<file path="config.mk">
export PLATFORM = ihp-sg13g2
export DESIGN_NAME = alu_issue_ctrl
export DESIGN_NICKNAME = d
export VERILOG_FILES = /design/src/rtl/alu_pkg.sv /design/src/rtl/alu_funct_decode.sv /design/src/rtl/alu_issue_ctrl.sv
export SDC_FILE = /design/constraint.sdc
export NUM_CORES = 1
export LEC_CHECK = 0
export BUFFER_PORTS_ARGS = -buffer_cell sg13g2_buf_1
export CAP_MARGIN = 20
export CORE_UTILIZATION = 25
export DETAILED_ROUTE_END_ITERATION = 10
export PLACE_DENSITY_LB_ADDON = 0.12
export SYNTH_ARGS = -nofsm -noshare
export SYNTH_HDL_FRONTEND = slang
export SYNTH_HIERARCHICAL = 1
export SYNTH_SLANG_ARGS = --single-unit
</file>
<file path="constraint.sdc">
create_clock -name clk -period 1.2 [get_ports clk]
set_input_delay 0.24 -clock clk [delete_from_list [all_inputs] [get_ports clk]]
set_output_delay 0.24 -clock clk [all_outputs]
set_load 0.005 [all_outputs]
</file>
<file path="src/rtl/alu_pkg.sv">
// Shared definitions for the execute-stage issue controller:
// ALU operation codes, R-type funct values, FSM state and decode kind.
package alu_pkg;

  localparam logic [5:0] OPC_RTYPE = 6'h00;

  localparam logic [4:0] ALU_SLL   = 5'b00000;
  localparam logic [4:0] ALU_ROL   = 5'b00001;
  localparam logic [4:0] ALU_SRL   = 5'b00010;
  localparam logic [4:0] ALU_ROR   = 5'b00011;
  localparam logic [4:0] ALU_SRA   = 5'b00110;
  localparam logic [4:0] ALU_MULLO = 5'b10000;
  localparam logic [4:0] ALU_DIV   = 5'b10001;
  localparam logic [4:0] ALU_MULHI = 5'b10010;
  localparam logic [4:0] ALU_REM   = 5'b10011;
  localparam logic [4:0] ALU_ADD   = 5'b10110;
  localparam logic [4:0] ALU_SUB   = 5'b10111;
  localparam logic [4:0] ALU_AND   = 5'b11000;
  localparam logic [4:0] ALU_OR    = 5'b11001;
  localparam logic [4:0] ALU_NOR   = 5'b11010;
  localparam logic [4:0] ALU_XOR   = 5'b11011;
  localparam logic [4:0] ALU_SLT   = 5'b11111;

  localparam logic [5:0] FN_SLL  = 6'h00;
  localparam logic [5:0] FN_ROL  = 6'h01;
  localparam logic [5:0] FN_SRL  = 6'h02;
  localparam logic [5:0] FN_SRA  = 6'h03;
  localparam logic [5:0] FN_ROR  = 6'h05;
  localparam logic [5:0] FN_MFHI = 6'h10;
  localparam logic [5:0] FN_MFLO = 6'h12;
  localparam logic [5:0] FN_MULT = 6'h18;
  localparam logic [5:0] FN_DIV  = 6'h1A;
  localparam logic [5:0] FN_ADD  = 6'h20;
  localparam logic [5:0] FN_SUB  = 6'h22;
  localparam logic [5:0] FN_AND  = 6'h24;
  localparam logic [5:0] FN_OR   = 6'h25;
  localparam logic [5:0] FN_XOR  = 6'h26;
  localparam logic [5:0] FN_NOR  = 6'h27;
  localparam logic [5:0] FN_SLT  = 6'h2A;

  typedef enum logic [2:0] {
    ST_IDLE, ST_EXEC, ST_WB, ST_MD_LO, ST_MD_HI
  } state_t;

  typedef enum logic [2:0] {
    K_SINGLE, K_MD, K_MFHI, K_MFLO, K_ILLEGAL
  } kind_t;

endpackage

</file>
<file path="src/rtl/alu_funct_decode.sv">
// Combinational R-type decode: funct/opcode to ALU op and instruction kind.
// For MULT/DIV the op returned is the LO pass; the HI pass is chosen later.
module alu_funct_decode
  import alu_pkg::*;
(
  input  logic [5:0] opcode,
  input  logic [5:0] funct,
  output logic [4:0] op,
  output kind_t      kind
);

  // Map the funct field; any non-R-type opcode is illegal with a zero op.
  always_comb begin
    op   = ALU_SLL;
    kind = K_ILLEGAL;
    if (opcode == OPC_RTYPE) begin
      kind = K_SINGLE;
      case (funct)
        FN_SLL:  op = ALU_SLL;
        FN_ROL:  op = ALU_ROL;
        FN_SRL:  op = ALU_SRL;
        FN_ROR:  op = ALU_ROR;
        FN_SRA:  op = ALU_SRA;
        FN_ADD:  op = ALU_ADD;
        FN_SUB:  op = ALU_SUB;
        FN_AND:  op = ALU_AND;
        FN_OR:   op = ALU_OR;
        FN_NOR:  op = ALU_NOR;
        FN_XOR:  op = ALU_XOR;
        FN_SLT:  op = ALU_SLT;
        FN_MULT: begin op = ALU_MULLO; kind = K_MD; end
        FN_DIV:  begin op = ALU_DIV;   kind = K_MD; end
        FN_MFHI: kind = K_MFHI;
        FN_MFLO: kind = K_MFLO;
        default: kind = K_ILLEGAL;
      endcase
    end
  end

endmodule

</file>
<file path="src/rtl/alu_issue_ctrl.sv">
// Execute-stage issue controller: handshakes R-type instructions in,
// drives a registered ALU op, registers single-op results for writeback
// and runs MULT/DIV as two held ALU passes into LO then HI.
module alu_issue_ctrl
  import alu_pkg::*;
#(
  parameter int WIDTH  = 32,
  parameter int MD_LAT = 4
) (
  input  logic             clk,
  input  logic             rst_n,
  input  logic             in_valid,
  output logic             in_ready,
  input  logic [5:0]       opcode,
  input  logic [5:0]       funct,
  output logic [4:0]       alu_op,
  input  logic [WIDTH-1:0] alu_result,
  input  logic             alu_of,
  output logic             wb_valid,
  output logic [WIDTH-1:0] wb_data,
  output logic             wb_of,
  output logic [WIDTH-1:0] hi,
  output logic [WIDTH-1:0] lo,
  output logic             illegal
);

  localparam int CNT_W = (MD_LAT > 1) ? $clog2(MD_LAT) : 1;

  state_t           state, state_nxt;
  logic [4:0]       dec_op;
  kind_t            dec_kind;
  kind_t            ex_kind;
  logic             md_div;
  logic [CNT_W-1:0] cnt;
  logic             cnt_last;
  logic             accept;

  alu_funct_decode u_dec (
    .opcode (opcode),
    .funct  (funct),
    .op     (dec_op),
    .kind   (dec_kind)
  );

  assign accept   = in_valid & in_ready;
  assign cnt_last = (cnt == CNT_W'(MD_LAT - 1));

  // State register.
  always_ff @(posedge clk or negedge rst_n) begin
    if (!rst_n) state <= ST_IDLE;
    else        state <= state_nxt;
  end

  // Next-state logic; WB accepts like IDLE so issue can overlap writeback.
  always_comb begin
    state_nxt = state;
    case (state)
      ST_IDLE, ST_WB: begin
        state_nxt = ST_IDLE;
        if (accept) begin
          case (dec_kind)
            K_SINGLE, K_MFHI, K_MFLO: state_nxt = ST_EXEC;
            K_MD:                     state_nxt = ST_MD_LO;
            default:                  state_nxt = ST_IDLE;
          endcase
        end
      end
      ST_EXEC:  state_nxt = ST_WB;
      ST_MD_LO: if (cnt_last) state_nxt = ST_MD_HI;
      ST_MD_HI: if (cnt_last) state_nxt = ST_IDLE;
      default:  state_nxt = ST_IDLE;
    endcase
  end

  // State-decoded handshake and writeback strobe.
  always_comb begin
    in_ready = (state == ST_IDLE) || (state == ST_WB);
    wb_valid = (state == ST_WB);
  end

  // Registered ALU op: loaded on accept, swapped to the HI pass, cleared after use.
  always_ff @(posedge clk or negedge rst_n) begin
    if (!rst_n) begin
      alu_op  <= ALU_SLL;
      ex_kind <= K_SINGLE;
      md_div  <= 1'b0;
    end else if (accept) begin
      alu_op  <= dec_op;
      ex_kind <= dec_kind;
      md_div  <= (dec_op == ALU_DIV);
    end else if (state == ST_EXEC) begin
      alu_op  <= ALU_SLL;
    end else if ((state == ST_MD_LO) && cnt_last) begin
      alu_op  <= md_div ? ALU_REM : ALU_MULHI;
    end else if ((state == ST_MD_HI) && cnt_last) begin
      alu_op  <= ALU_SLL;
    end
  end

  // Hold counter for the multicycle mul/div passes; restarts each pass.
  always_ff @(posedge clk or negedge rst_n) begin
    if (!rst_n)
      cnt <= '0;
    else if ((state == ST_MD_LO) || (state == ST_MD_HI))
      cnt <= cnt_last ? '0 : cnt + 1'b1;
    else
      cnt <= '0;
  end

  // Writeback capture at the end of EXEC; MFHI/MFLO bypass the ALU.
  always_ff @(posedge clk or negedge rst_n) begin
    if (!rst_n) begin
      wb_data <= '0;
      wb_of   <= 1'b0;
    end else if (state == ST_EXEC) begin
      case (ex_kind)
        K_MFHI:  begin wb_data <= hi; wb_of <= 1'b0; end
        K_MFLO:  begin wb_data <= lo; wb_of <= 1'b0; end
        default: begin wb_data <= alu_result; wb_of <= alu_of; end
      endcase
    end
  end

  // HI/LO capture on the last held cycle of each pass; divide-by-zero is not special.
  always_ff @(posedge clk or negedge rst_n) begin
    if (!rst_n) begin
      lo <= '0;
      hi <= '0;
    end else begin
      if ((state == ST_MD_LO) && cnt_last) lo <= alu_result;
      if ((state == ST_MD_HI) && cnt_last) hi <= alu_result;
    end
  end

  // One-cycle pulse for an accepted unsupported instruction.
  always_ff @(posedge clk or negedge rst_n) begin
    if (!rst_n) illegal <= 1'b0;
    else        illegal <= accept && (dec_kind == K_ILLEGAL);
  end

endmodule
</file>
# After elaboration in Yosys (flattened, before gate mapping)
# Cells that the tools add are included.
[op_classes]
n_addsub = 1
eq_ne = 29
muxes = 18
bitwise = 1
n_reduce_logical = 16
[op_table]
columns = ["cell", "n"]
rows = [
  ["$pmux W5 S13", 1],
  ["$pmux W32 S2", 1],
  ["$eq A6 B6 Y1 const B", 7],
  ["$mux W5", 5],
  ["$eq A6 B5 Y1 const B", 4],
  ["$pmux W3 S4", 2],
  ["$eq A3 B2 Y1 const B", 6],
  ["$eq A6 B2 Y1 const B", 2],
  ["$logic_not A6 Y1", 2],
  ["$reduce_or A12 Y1", 1],
  ["$mux W3", 3],
  ["$eq A3 B1 Y1 const B", 2],
  ["$eq A3 B3 Y1 const B", 2],
  ["$eq A6 B1 Y1 const B", 1],
  ["$eq A6 B3 Y1 const B", 1],
  ["$logic_not A3 Y1", 2],
  ["$mux W2", 3],
  ["$reduce_or A2 Y1", 3],
  ["$eq A5 B5 Y1 const B", 1],
  ["$ne A2 B2 Y1 const B", 2],
  ["$pmux W2 S2", 1],
  ["$reduce_bool A4 Y1", 1],
  ["$logic_and A1 B1 Y1", 3],
  ["$reduce_or A3 Y1", 1],
  ["6 further kinds", 8],
]
[totals]
regBits = 112
input_bits = 48
output_inout_bits = 105
wordCells = 75

# Depth between registers and ports, before layout
# Gate-level depths: netlist (run 1).
[depth]
ltp_word = 9
ltp_mapped = 8
ltp_nobuf = 7

# Modules after synthesis
# Netlist (run 1), hierarchy kept.
[modules_own_cells]
columns = ["mod", "n_inst", "cells_each", "area_per_inst_um2", "seq_area_each_um2"]
rows = [
  ["alu_issue_ctrl", 1, 423, 9445.7, 5486.7],
  ["alu_funct_decode", 1, 55, 544.3, 0.0],
]

# Least setup slack after synthesis (run 1)
# Ideal clock, no wire load.
[synth_path]
path_kind = "input to register"
start = "input port funct[0]"
end = "register state[1]"
setup_time_ps = 116
t_arrival_ps = 984
t_required_ps = 1084
setup_slack_ps = 100
stages = 7
n_path_buf = 1
cell_sequence = "buf_8 nor2_2 nand3b_1 a221oi_1 o21ai_1 nor4_1 or2_1"
[synth_via]
elab_chain_cells = 9
word_cells_on_any_way = 28
cone_classes = "eq/ne: 18; mux: 5; reduce/logical: 5"
[synth_rtl]
columns = ["item", "line_no", "source"]
rows = [
  ["start: declaration", "alu_issue_ctrl.sv:15", "input logic [5:0] funct,"],
  ["$eq A6 B1 Y1 (tied with other cells)", "alu_funct_decode.sv:18", "case (funct)"],
  ["$reduce_or A12 Y1 (no source line) / $reduce_or A2 Y1 (equally long branches)", "--", ""],
  ["$pmux W3 S4 *", "alu_funct_decode.sv:18", ""],
  ["$mux W3 *", "alu_funct_decode.sv:16", "if (opcode == OPC_RTYPE) begin"],
  ["via dec_kind[2]", "alu_issue_ctrl.sv:31", "kind_t dec_kind;"],
  ["$eq A3 B2 Y1 / $logic_not A3 Y1 (equally long branches)", "alu_issue_ctrl.sv:61", "case (dec_kind)"],
  ["$reduce_or A3 Y1", "alu_issue_ctrl.sv:61", ""],
  ["$pmux W2 S2 *", "alu_issue_ctrl.sv:61", ""],
  ["$mux W2 *", "alu_issue_ctrl.sv:60", "if (accept) begin"],
  ["$pmux W3 S4 *", "alu_issue_ctrl.sv:57", "case (state)"],
  ["end signal: assignment", "alu_issue_ctrl.sv:51", "else state <= state_nxt;"],
  ["end: declaration", "alu_issue_ctrl.sv:29", "state_t state, state_nxt;"],
]
# The timed path passes the listed nets; every way through them passes the cells marked *.
# A chain may end at the register's enable or synchronous reset.

# Worst setup path after layout (run 1)
[layout_path]
start = "register state[1]"
end = "register hi[28]"
[layout_via]
elab_chain_cells = 2
[layout_rtl]
columns = ["item", "line_no", "source"]
rows = [
  ["$eq A3 B3 Y1", "alu_issue_ctrl.sv:131", "if ((state == ST_MD_HI) && cnt_last) hi <= alu_result;"],
  ["$logic_and A1 B1 Y1", "alu_issue_ctrl.sv:131", ""],
  ["end signal: assignment", "alu_issue_ctrl.sv:131", ""],
  ["end: declaration", "alu_issue_ctrl.sv:22", "output logic [WIDTH-1:0] hi,"],
]
# Every way passes these cells.

==> metrics.txt, run 1 <==
DR WL Metal4 92 µm; min Tclk post-route 1097 ps; Port Buf Inserts 152; area grow syn2layout 22.07%; commonest non-fill, non-tap cell in the layout buf_1; setup TNS 0 ps; Mean Syn Cell Area 20.90 µm²; layout cell share with drive strength beyond 1 10.01%; worst rel slew slack 89.79%; main flop type after synthesis dfrbpq_1; Remaining DRCs 0; combinational group share of total power 4.2%; antenna violations before repair 0; global-route wire length before repair 34790 µm; Hold WC Path Type input port to flop; syn nets 526; Max VDD drop 0.009391 V; Sw Pwr 1.323 mW; GRT Util Overall 5.641%; Sw Ratio 15.32%; worst path arrival time 1280 ps; ant diodes 0; Req. time, crit path 1380 ps; HPWL after detailed placement 18390 µm; Core Area 39150 µm²; Post-Syn Area 9990 µm²; # H-tree levels 4; WS Path Type flop to flop; worst r2r dst hi[28]$_DFFE_PN0P_; total wire length 23170 µm; total power 8.635 mW; sequential power share 60.0%; grt total ovfl 0; crit path launch state[1]$_DFFE_PN0P_; num ports 153; Worst-Margin Slew 255.9 ps; Vias per Instance 5.867; Routed Antenna Nets 0; CTS tree built; Ys Warns 4; max frequency 0.9113 GHz; fin crit share 91.44%; pin count of the biggest net entering global routing 17; LEAKAGE 1755 nW; TritonCTS Sinks 112; fin. max-slew vios 0; register-to-register setup slack 100 ps; Metal2 WL 11860 µm; TAP cells 0; final hold slack 155.6 ps; crit path to hi[28]$_DFFE_PN0P_; Clk Latency, worst-skew pair 300 ps; outcome complete, but fails checks; FP Rows 52; Synth Instances 478; total number of vias 4101; Pre-antenna DRT Iters 4; Die X-Extent 234.9 µm; power per cell area 708.1 nW/µm²; CTS max path bufs 2; post-synth top area share 54.92%; total die area 55180 µm²; failing checks fanout limit; RSZ-0062 raised after global routing false; Int Pwr 7.310 mW; max-cap viol count 0; register area 5489 µm²; WL/cell 33.15 µm; crit-path max FO 7; Placer Congestion 0.5039; Die Y-Extent 234.9 µm; Finish-stage setup viols 0; sequential share of the synthesized area 54.92%; ranking of synthesized cells by area dfrbpq_1 55%, mux2_1 17%, a21oi_1 6.4%; Initial Util 25.51%; CTS clk-pin slew, worst paths 30 ps; pins over their fanout limit 1; nature of the critical path endpoint flop; Metal3 WL 11220 µm; Clk pwr share 35.8%; TritonCTS buffer count 17; final setup skew 5.135 ps; cell area after layout 12190 µm²; Synth area leader dfrbpq_1; worst-case reg-to-reg path depth 5; commonest cells after routing, fill and taps aside 199 x buf_1, 111 x dfrbpq_1, 96 x mux2_1, 71 x a21oi_1, 41 x nor2b_1; startpoint types flop; Root Driver buf_8; Initial DRC Count 157; Multi-input gate area 3827 µm²; r2r startpoint state[1]$_DFFE_PN0P_; Area after DPL 11430 µm²; NumNets Final 749; hold path cells 2; synthesized flop and latch total 112; vias in the first global route 4548; Final Hold Viols 0; post-synth cell types 35; fill cell count 2561
## cell type report
cell class / count / share of cell area [%]
Timing Repair Buffer: 238 / 17.02
Sequential cell: 112 / 45.01
Inverter: 10 / 0.4464
Multi-Input combinational cell: 322 / 31.38
Clock buffer: 17 / 6.145
## stage by stage
step | util [%] | setup WS, ps | instances
floorplan | - | 100.2 | 478
global placement | 29.18 | 11.52 | 680
detailed placement | 29.18 | -3.382 | 680
CTS | 31.13 | 36.68 | 699
global route | 31.14 | 23.90 | 699
finish | 31.14 | 102.7 | 699
## what timing repair did
item | CTS | global route
setup endpoints to repair | 1 | 2
cloned | 0 | 0
setup buffers | 2 | 0
hold buffers | 0 | 0
pin swaps | 1 | 0
gates resized for setup | 0 | 3
## registers in the layout, summed over array words and instances (netlist names)
| signal | flops |
|---|---|
| hi | 32 |
| lo | 32 |
| wb_data | 32 |
| alu_op | 5 |
| ex_kind | 3 |
| state | 3 |
| cnt | 2 |
| illegal | 1 |
| md_div | 1 |
| wb_of | 1 |
## per-layer routing
layer / vias up / GRT usage [%] / part of all wire (%)
Metal5: - / 0 / 0
Metal4: 0 / 0 / 0.40
Metal3: 21 / 9.907 / 48
Metal2: 1895 / 12.91 / 51
Metal1: 2185 / - / -
## worst max-delay path, stage by stage (launching register included)
cell and delay (ps):
dfrbpq_1 210, nor2_2 90, and4_1 250, buf_8 130, buf_2 120, mux2_2 180
## logic make-up (layout without fill, tap and decap cells)
kind of cell | Yosys count | after routing | share of synthesized area [%]
AO/OA/AOI/OAI | 89 | 89 | 8.354
XOR/XNOR | 1 | 1 | 0.1453
AND/OR/NAND/NOR | 134 | 134 | 11.97
flip-flops | 112 | 112 | 54.92
buffers and inverters | 44 | 265 | 6.774
multiplexers | 98 | 98 | 17.84
## synthesized netlist by cell type (all sizes together) (2+ instances only)
master / count
nand3b: 6
a21oi: 71
nor2b: 42
nor3: 7
nor4: 4
a22oi: 2
nor2: 45
o21ai: 11
mux2: 98
or2: 2
a221oi: 2
dfrbpq: 112
a21o: 3
inv: 10
nand3: 5
and2: 2
nand2: 12
buf: 34
nand2b: 6
## power by group through the flow
stage / registers [mW] / logic, mW / clock network (mW)
floorplan: 5.22 / 0.136 / 0
global placement: 5.23 / 0.373 / 0
detailed placement: 5.23 / 0.372 / 0
CTS: 5.18 / 0.373 / 3.19
global route: 5.19 / 0.407 / 3.33
finish: 5.18 / 0.363 / 3.09
## how the worst min path moves through the flow
stage | startpoint | endpoint
2_1_floorplan | ex_kind[2]$_DFFE_PN0P_ | ex_kind[2]$_DFFE_PN0P_
3_3_place_gp | md_div$_DFFE_PN0P_ | md_div$_DFFE_PN0P_
3_5_place_dp | alu_op[2]$_DFFE_PN0P_ | alu_op[2]$_DFFE_PN0P_
4_1_cts | alu_result[18] | lo[18]$_DFFE_PN0P_
5_1_grt | alu_result[18] | lo[18]$_DFFE_PN0P_
6_report | alu_result[26] | lo[26]$_DFFE_PN0P_
Power figures use the tool's default switching activity.
==> inputs of run 2 (changes only) <==
Settings changed: SETUP_SLACK_MARGIN set to 0.3, SLEW_MARGIN set to 20.
==> metrics.txt, run 2 (synthesis gave the netlist of run 1 again) <==
CTS clk-pin slew, worst paths 30 ps (about the same); CTS max path bufs 2 (unchanged); Metal2 WL 12800 µm (+7.9%); Critical Path Max Stage Delay 190 ps (-60 ps); layout cell share with drive strength beyond 1 24.97% (+15 points); total power 8.843 mW (+2.4%); Area after DPL 11390 µm² (-0.27%); Final Hold Viols 0 (unchanged); Remaining DRCs 0 (unchanged); startpoint types flop; max-cap viol count 0 (unchanged); ant diodes 0 (unchanged); cts hold-fix bufs 0 (unchanged); max frequency 0.9356 GHz (+2.7%); r2r startpoint state[1]$_DFFE_PN0P_; power per cell area 631.2 nW/µm² (-11%); HPWL after detailed placement 18240 µm (-0.80%); NumNets Final 820 (+9.5%); num ports 153 (unchanged); DR WL Metal4 200 µm (+120%); RSZ-0062 raised after global routing true; pin count of the biggest net entering global routing 17 (unchanged); worst rel slew slack 90.09% (+0.30 points); hold path cells 2 (unchanged); LEAKAGE 1686 nW (-3.9%); Req. time, crit path 1370 ps (about the same); CP Depth 11 (+6); Initial DRC Count 153 (-2.5%); total number of vias 4336 (+5.7%); CTS tree built; grt total ovfl 0 (unchanged); Routed Antenna Nets 0 (unchanged); Hold Startpoint alu_result[21]; vias in the first global route 4635 (+1.9%); TAP cells 0 (unchanged); worst hold path endpoint hi[21]$_DFFE_PN0P_; cell mode on critical path buf_1; Layout Cells excl Fill 785 (+12%); total wire length 24010 µm (+3.6%); commonest cells after routing, fill and taps aside 217 x buf_1, 96 x mux2_1, 67 x a21oi_1, 66 x dfrbpq_1, 55 x buf_2; Placed Cells 688 (+1.2%); Placer Congestion 0.5040 (about the same); top flop regs hi: 32 flops, lo: 32 flops, wb_data: 32 flops; Port Buf Inserts 152 (unchanged); GRT Util Overall 5.719% (+0.079 points); worst path arrival time 1240 ps (-40 ps); worst-case reg-to-reg path depth 11 (+6); Crit path max-delay family buffers and inverters; TritonCTS Sinks 112 (unchanged); critical-path cell list buf_2, nor2_2, buf_1, buf_1, buf_1, buf_1, buf_1, buf_1, buf_2, a22oi_1, nor2_1; total die area 55180 µm² (unchanged); fin crit share 89.07% (-2.4 points); commonest non-fill, non-tap cell in the layout buf_1; fin. max-slew vios 0 (unchanged); pins over their fanout limit 1 (unchanged); WL/cell 30.58 µm (-7.7%); TritonCTS buffer count 17 (unchanged); Clk Latency, worst-skew pair 310 ps (about the same); min Tclk post-route 1069 ps (-28.47 ps); crit-path max FO 3 (-4); Finish-stage setup viols 0 (unchanged); cell area after layout 14010 µm² (+15%); FP Rows 52 (unchanged); final setup skew 16.42 ps (+11.28 ps); global-route wire length before repair 35220 µm (+1.2%); Hold WC Path Type input port to flop; Core Area 39150 µm² (unchanged); Buf/Inv on CP 8 (+6); # H-tree levels 4 (unchanged); final hold slack 148.4 ps (-7.243 ps); antenna violations before repair 0 (unchanged); Metal3 WL 11010 µm (-1.9%); failing checks fanout limit; Vias per Instance 5.524 (-5.9%); Die Y-Extent 234.9 µm (unchanged); worst r2r dst cnt[1]$_DFF_PN0_; Worst-Margin Slew 248.4 ps (-7.497 ps); register-to-register setup slack 130 ps (+30 ps); Pre-antenna DRT Iters 4 (unchanged); Root Driver buf_8; worst-path cell with the longest stage delay dfrbpq_2; outcome complete, but fails checks; area grow syn2layout 40.25%; Initial Util 25.51% (unchanged); Max VDD drop 0.01092 V (+16%); Top Metal Used Metal4; Die X-Extent 234.9 µm (unchanged); WS Path Type flop to flop; nature of the critical path endpoint flop
## run 2: changes by cell type in the layout (fill, tap and decap cells not counted), sizes merged
cell  before  now
buf      255  341
## run 2: worst max-delay path by stage
stage | end | start
floorplan | state[0]$_DFFE_PN0P_ | funct[0]
global placement | state[1]$_DFFE_PN0P_ | opcode[4]
detailed placement | md_div$_DFFE_PN0P_ | funct[2]
CTS | wb_valid | state[2]$_DFFE_PN0P_
global route | cnt[1]$_DFF_PN0_ | state[1]$_DFFE_PN0P_
finish | cnt[1]$_DFF_PN0_ | state[1]$_DFFE_PN0P_
## run 2: metal layers
metal	up-vias	GRT usage, %
Metal5	-	0
Metal4	0	0.03156
Metal3	44	9.453
Metal2	1936	13.81
Metal1	2356	-
## run 2: power breakdown
part	total, mW	internal (mW)	switching, mW
logic	0.385	0.189	0.197
registers	5.19	5.15	0.0373
clock network	3.27	2.14	1.13
total	8.84	7.48	1.36
## run 2: final cells by class
type	instances	area, µm²
clock buffers	32	858.2
fillers	2482	25140
flip-flops and latches	112	5570
multi-input cells	322	3888
repair buffers	309	3640
inverters	10	54.43
## run 2: through the flow
| step | setup TNS [ps] | setup slack (ps) | utilization (%) |
|---|---|---|---|
| 2_1_floorplan | 0 | 140.2 | - |
| 3_3_place_gp | 0 | 23.58 | 29.10 |
| 3_5_place_dp | -6.717 | -6.717 | 29.10 |
| 4_1_cts | 0 | 120.2 | 34.34 |
| 5_1_grt | 0 | 54.48 | 35.78 |
| 6_report | 0 | 131.2 | 35.78 |
## run 2: repair_timing
item	in CTS	in global routing
gates resized for setup	95	97
setup buffers	40	25
endpoints found under the setup margin	103	157
pin swaps	6	11
## run 2: worst register-to-register path, stage delays in order, from the launching register on
cell,delay [ps]
dfrbpq_2,190
buf_2,80
nor2_2,50
buf_1,70
buf_1,60
buf_1,60
buf_1,60
buf_1,60
buf_1,70
buf_2,80
a22oi_1,90
nor2_1,70
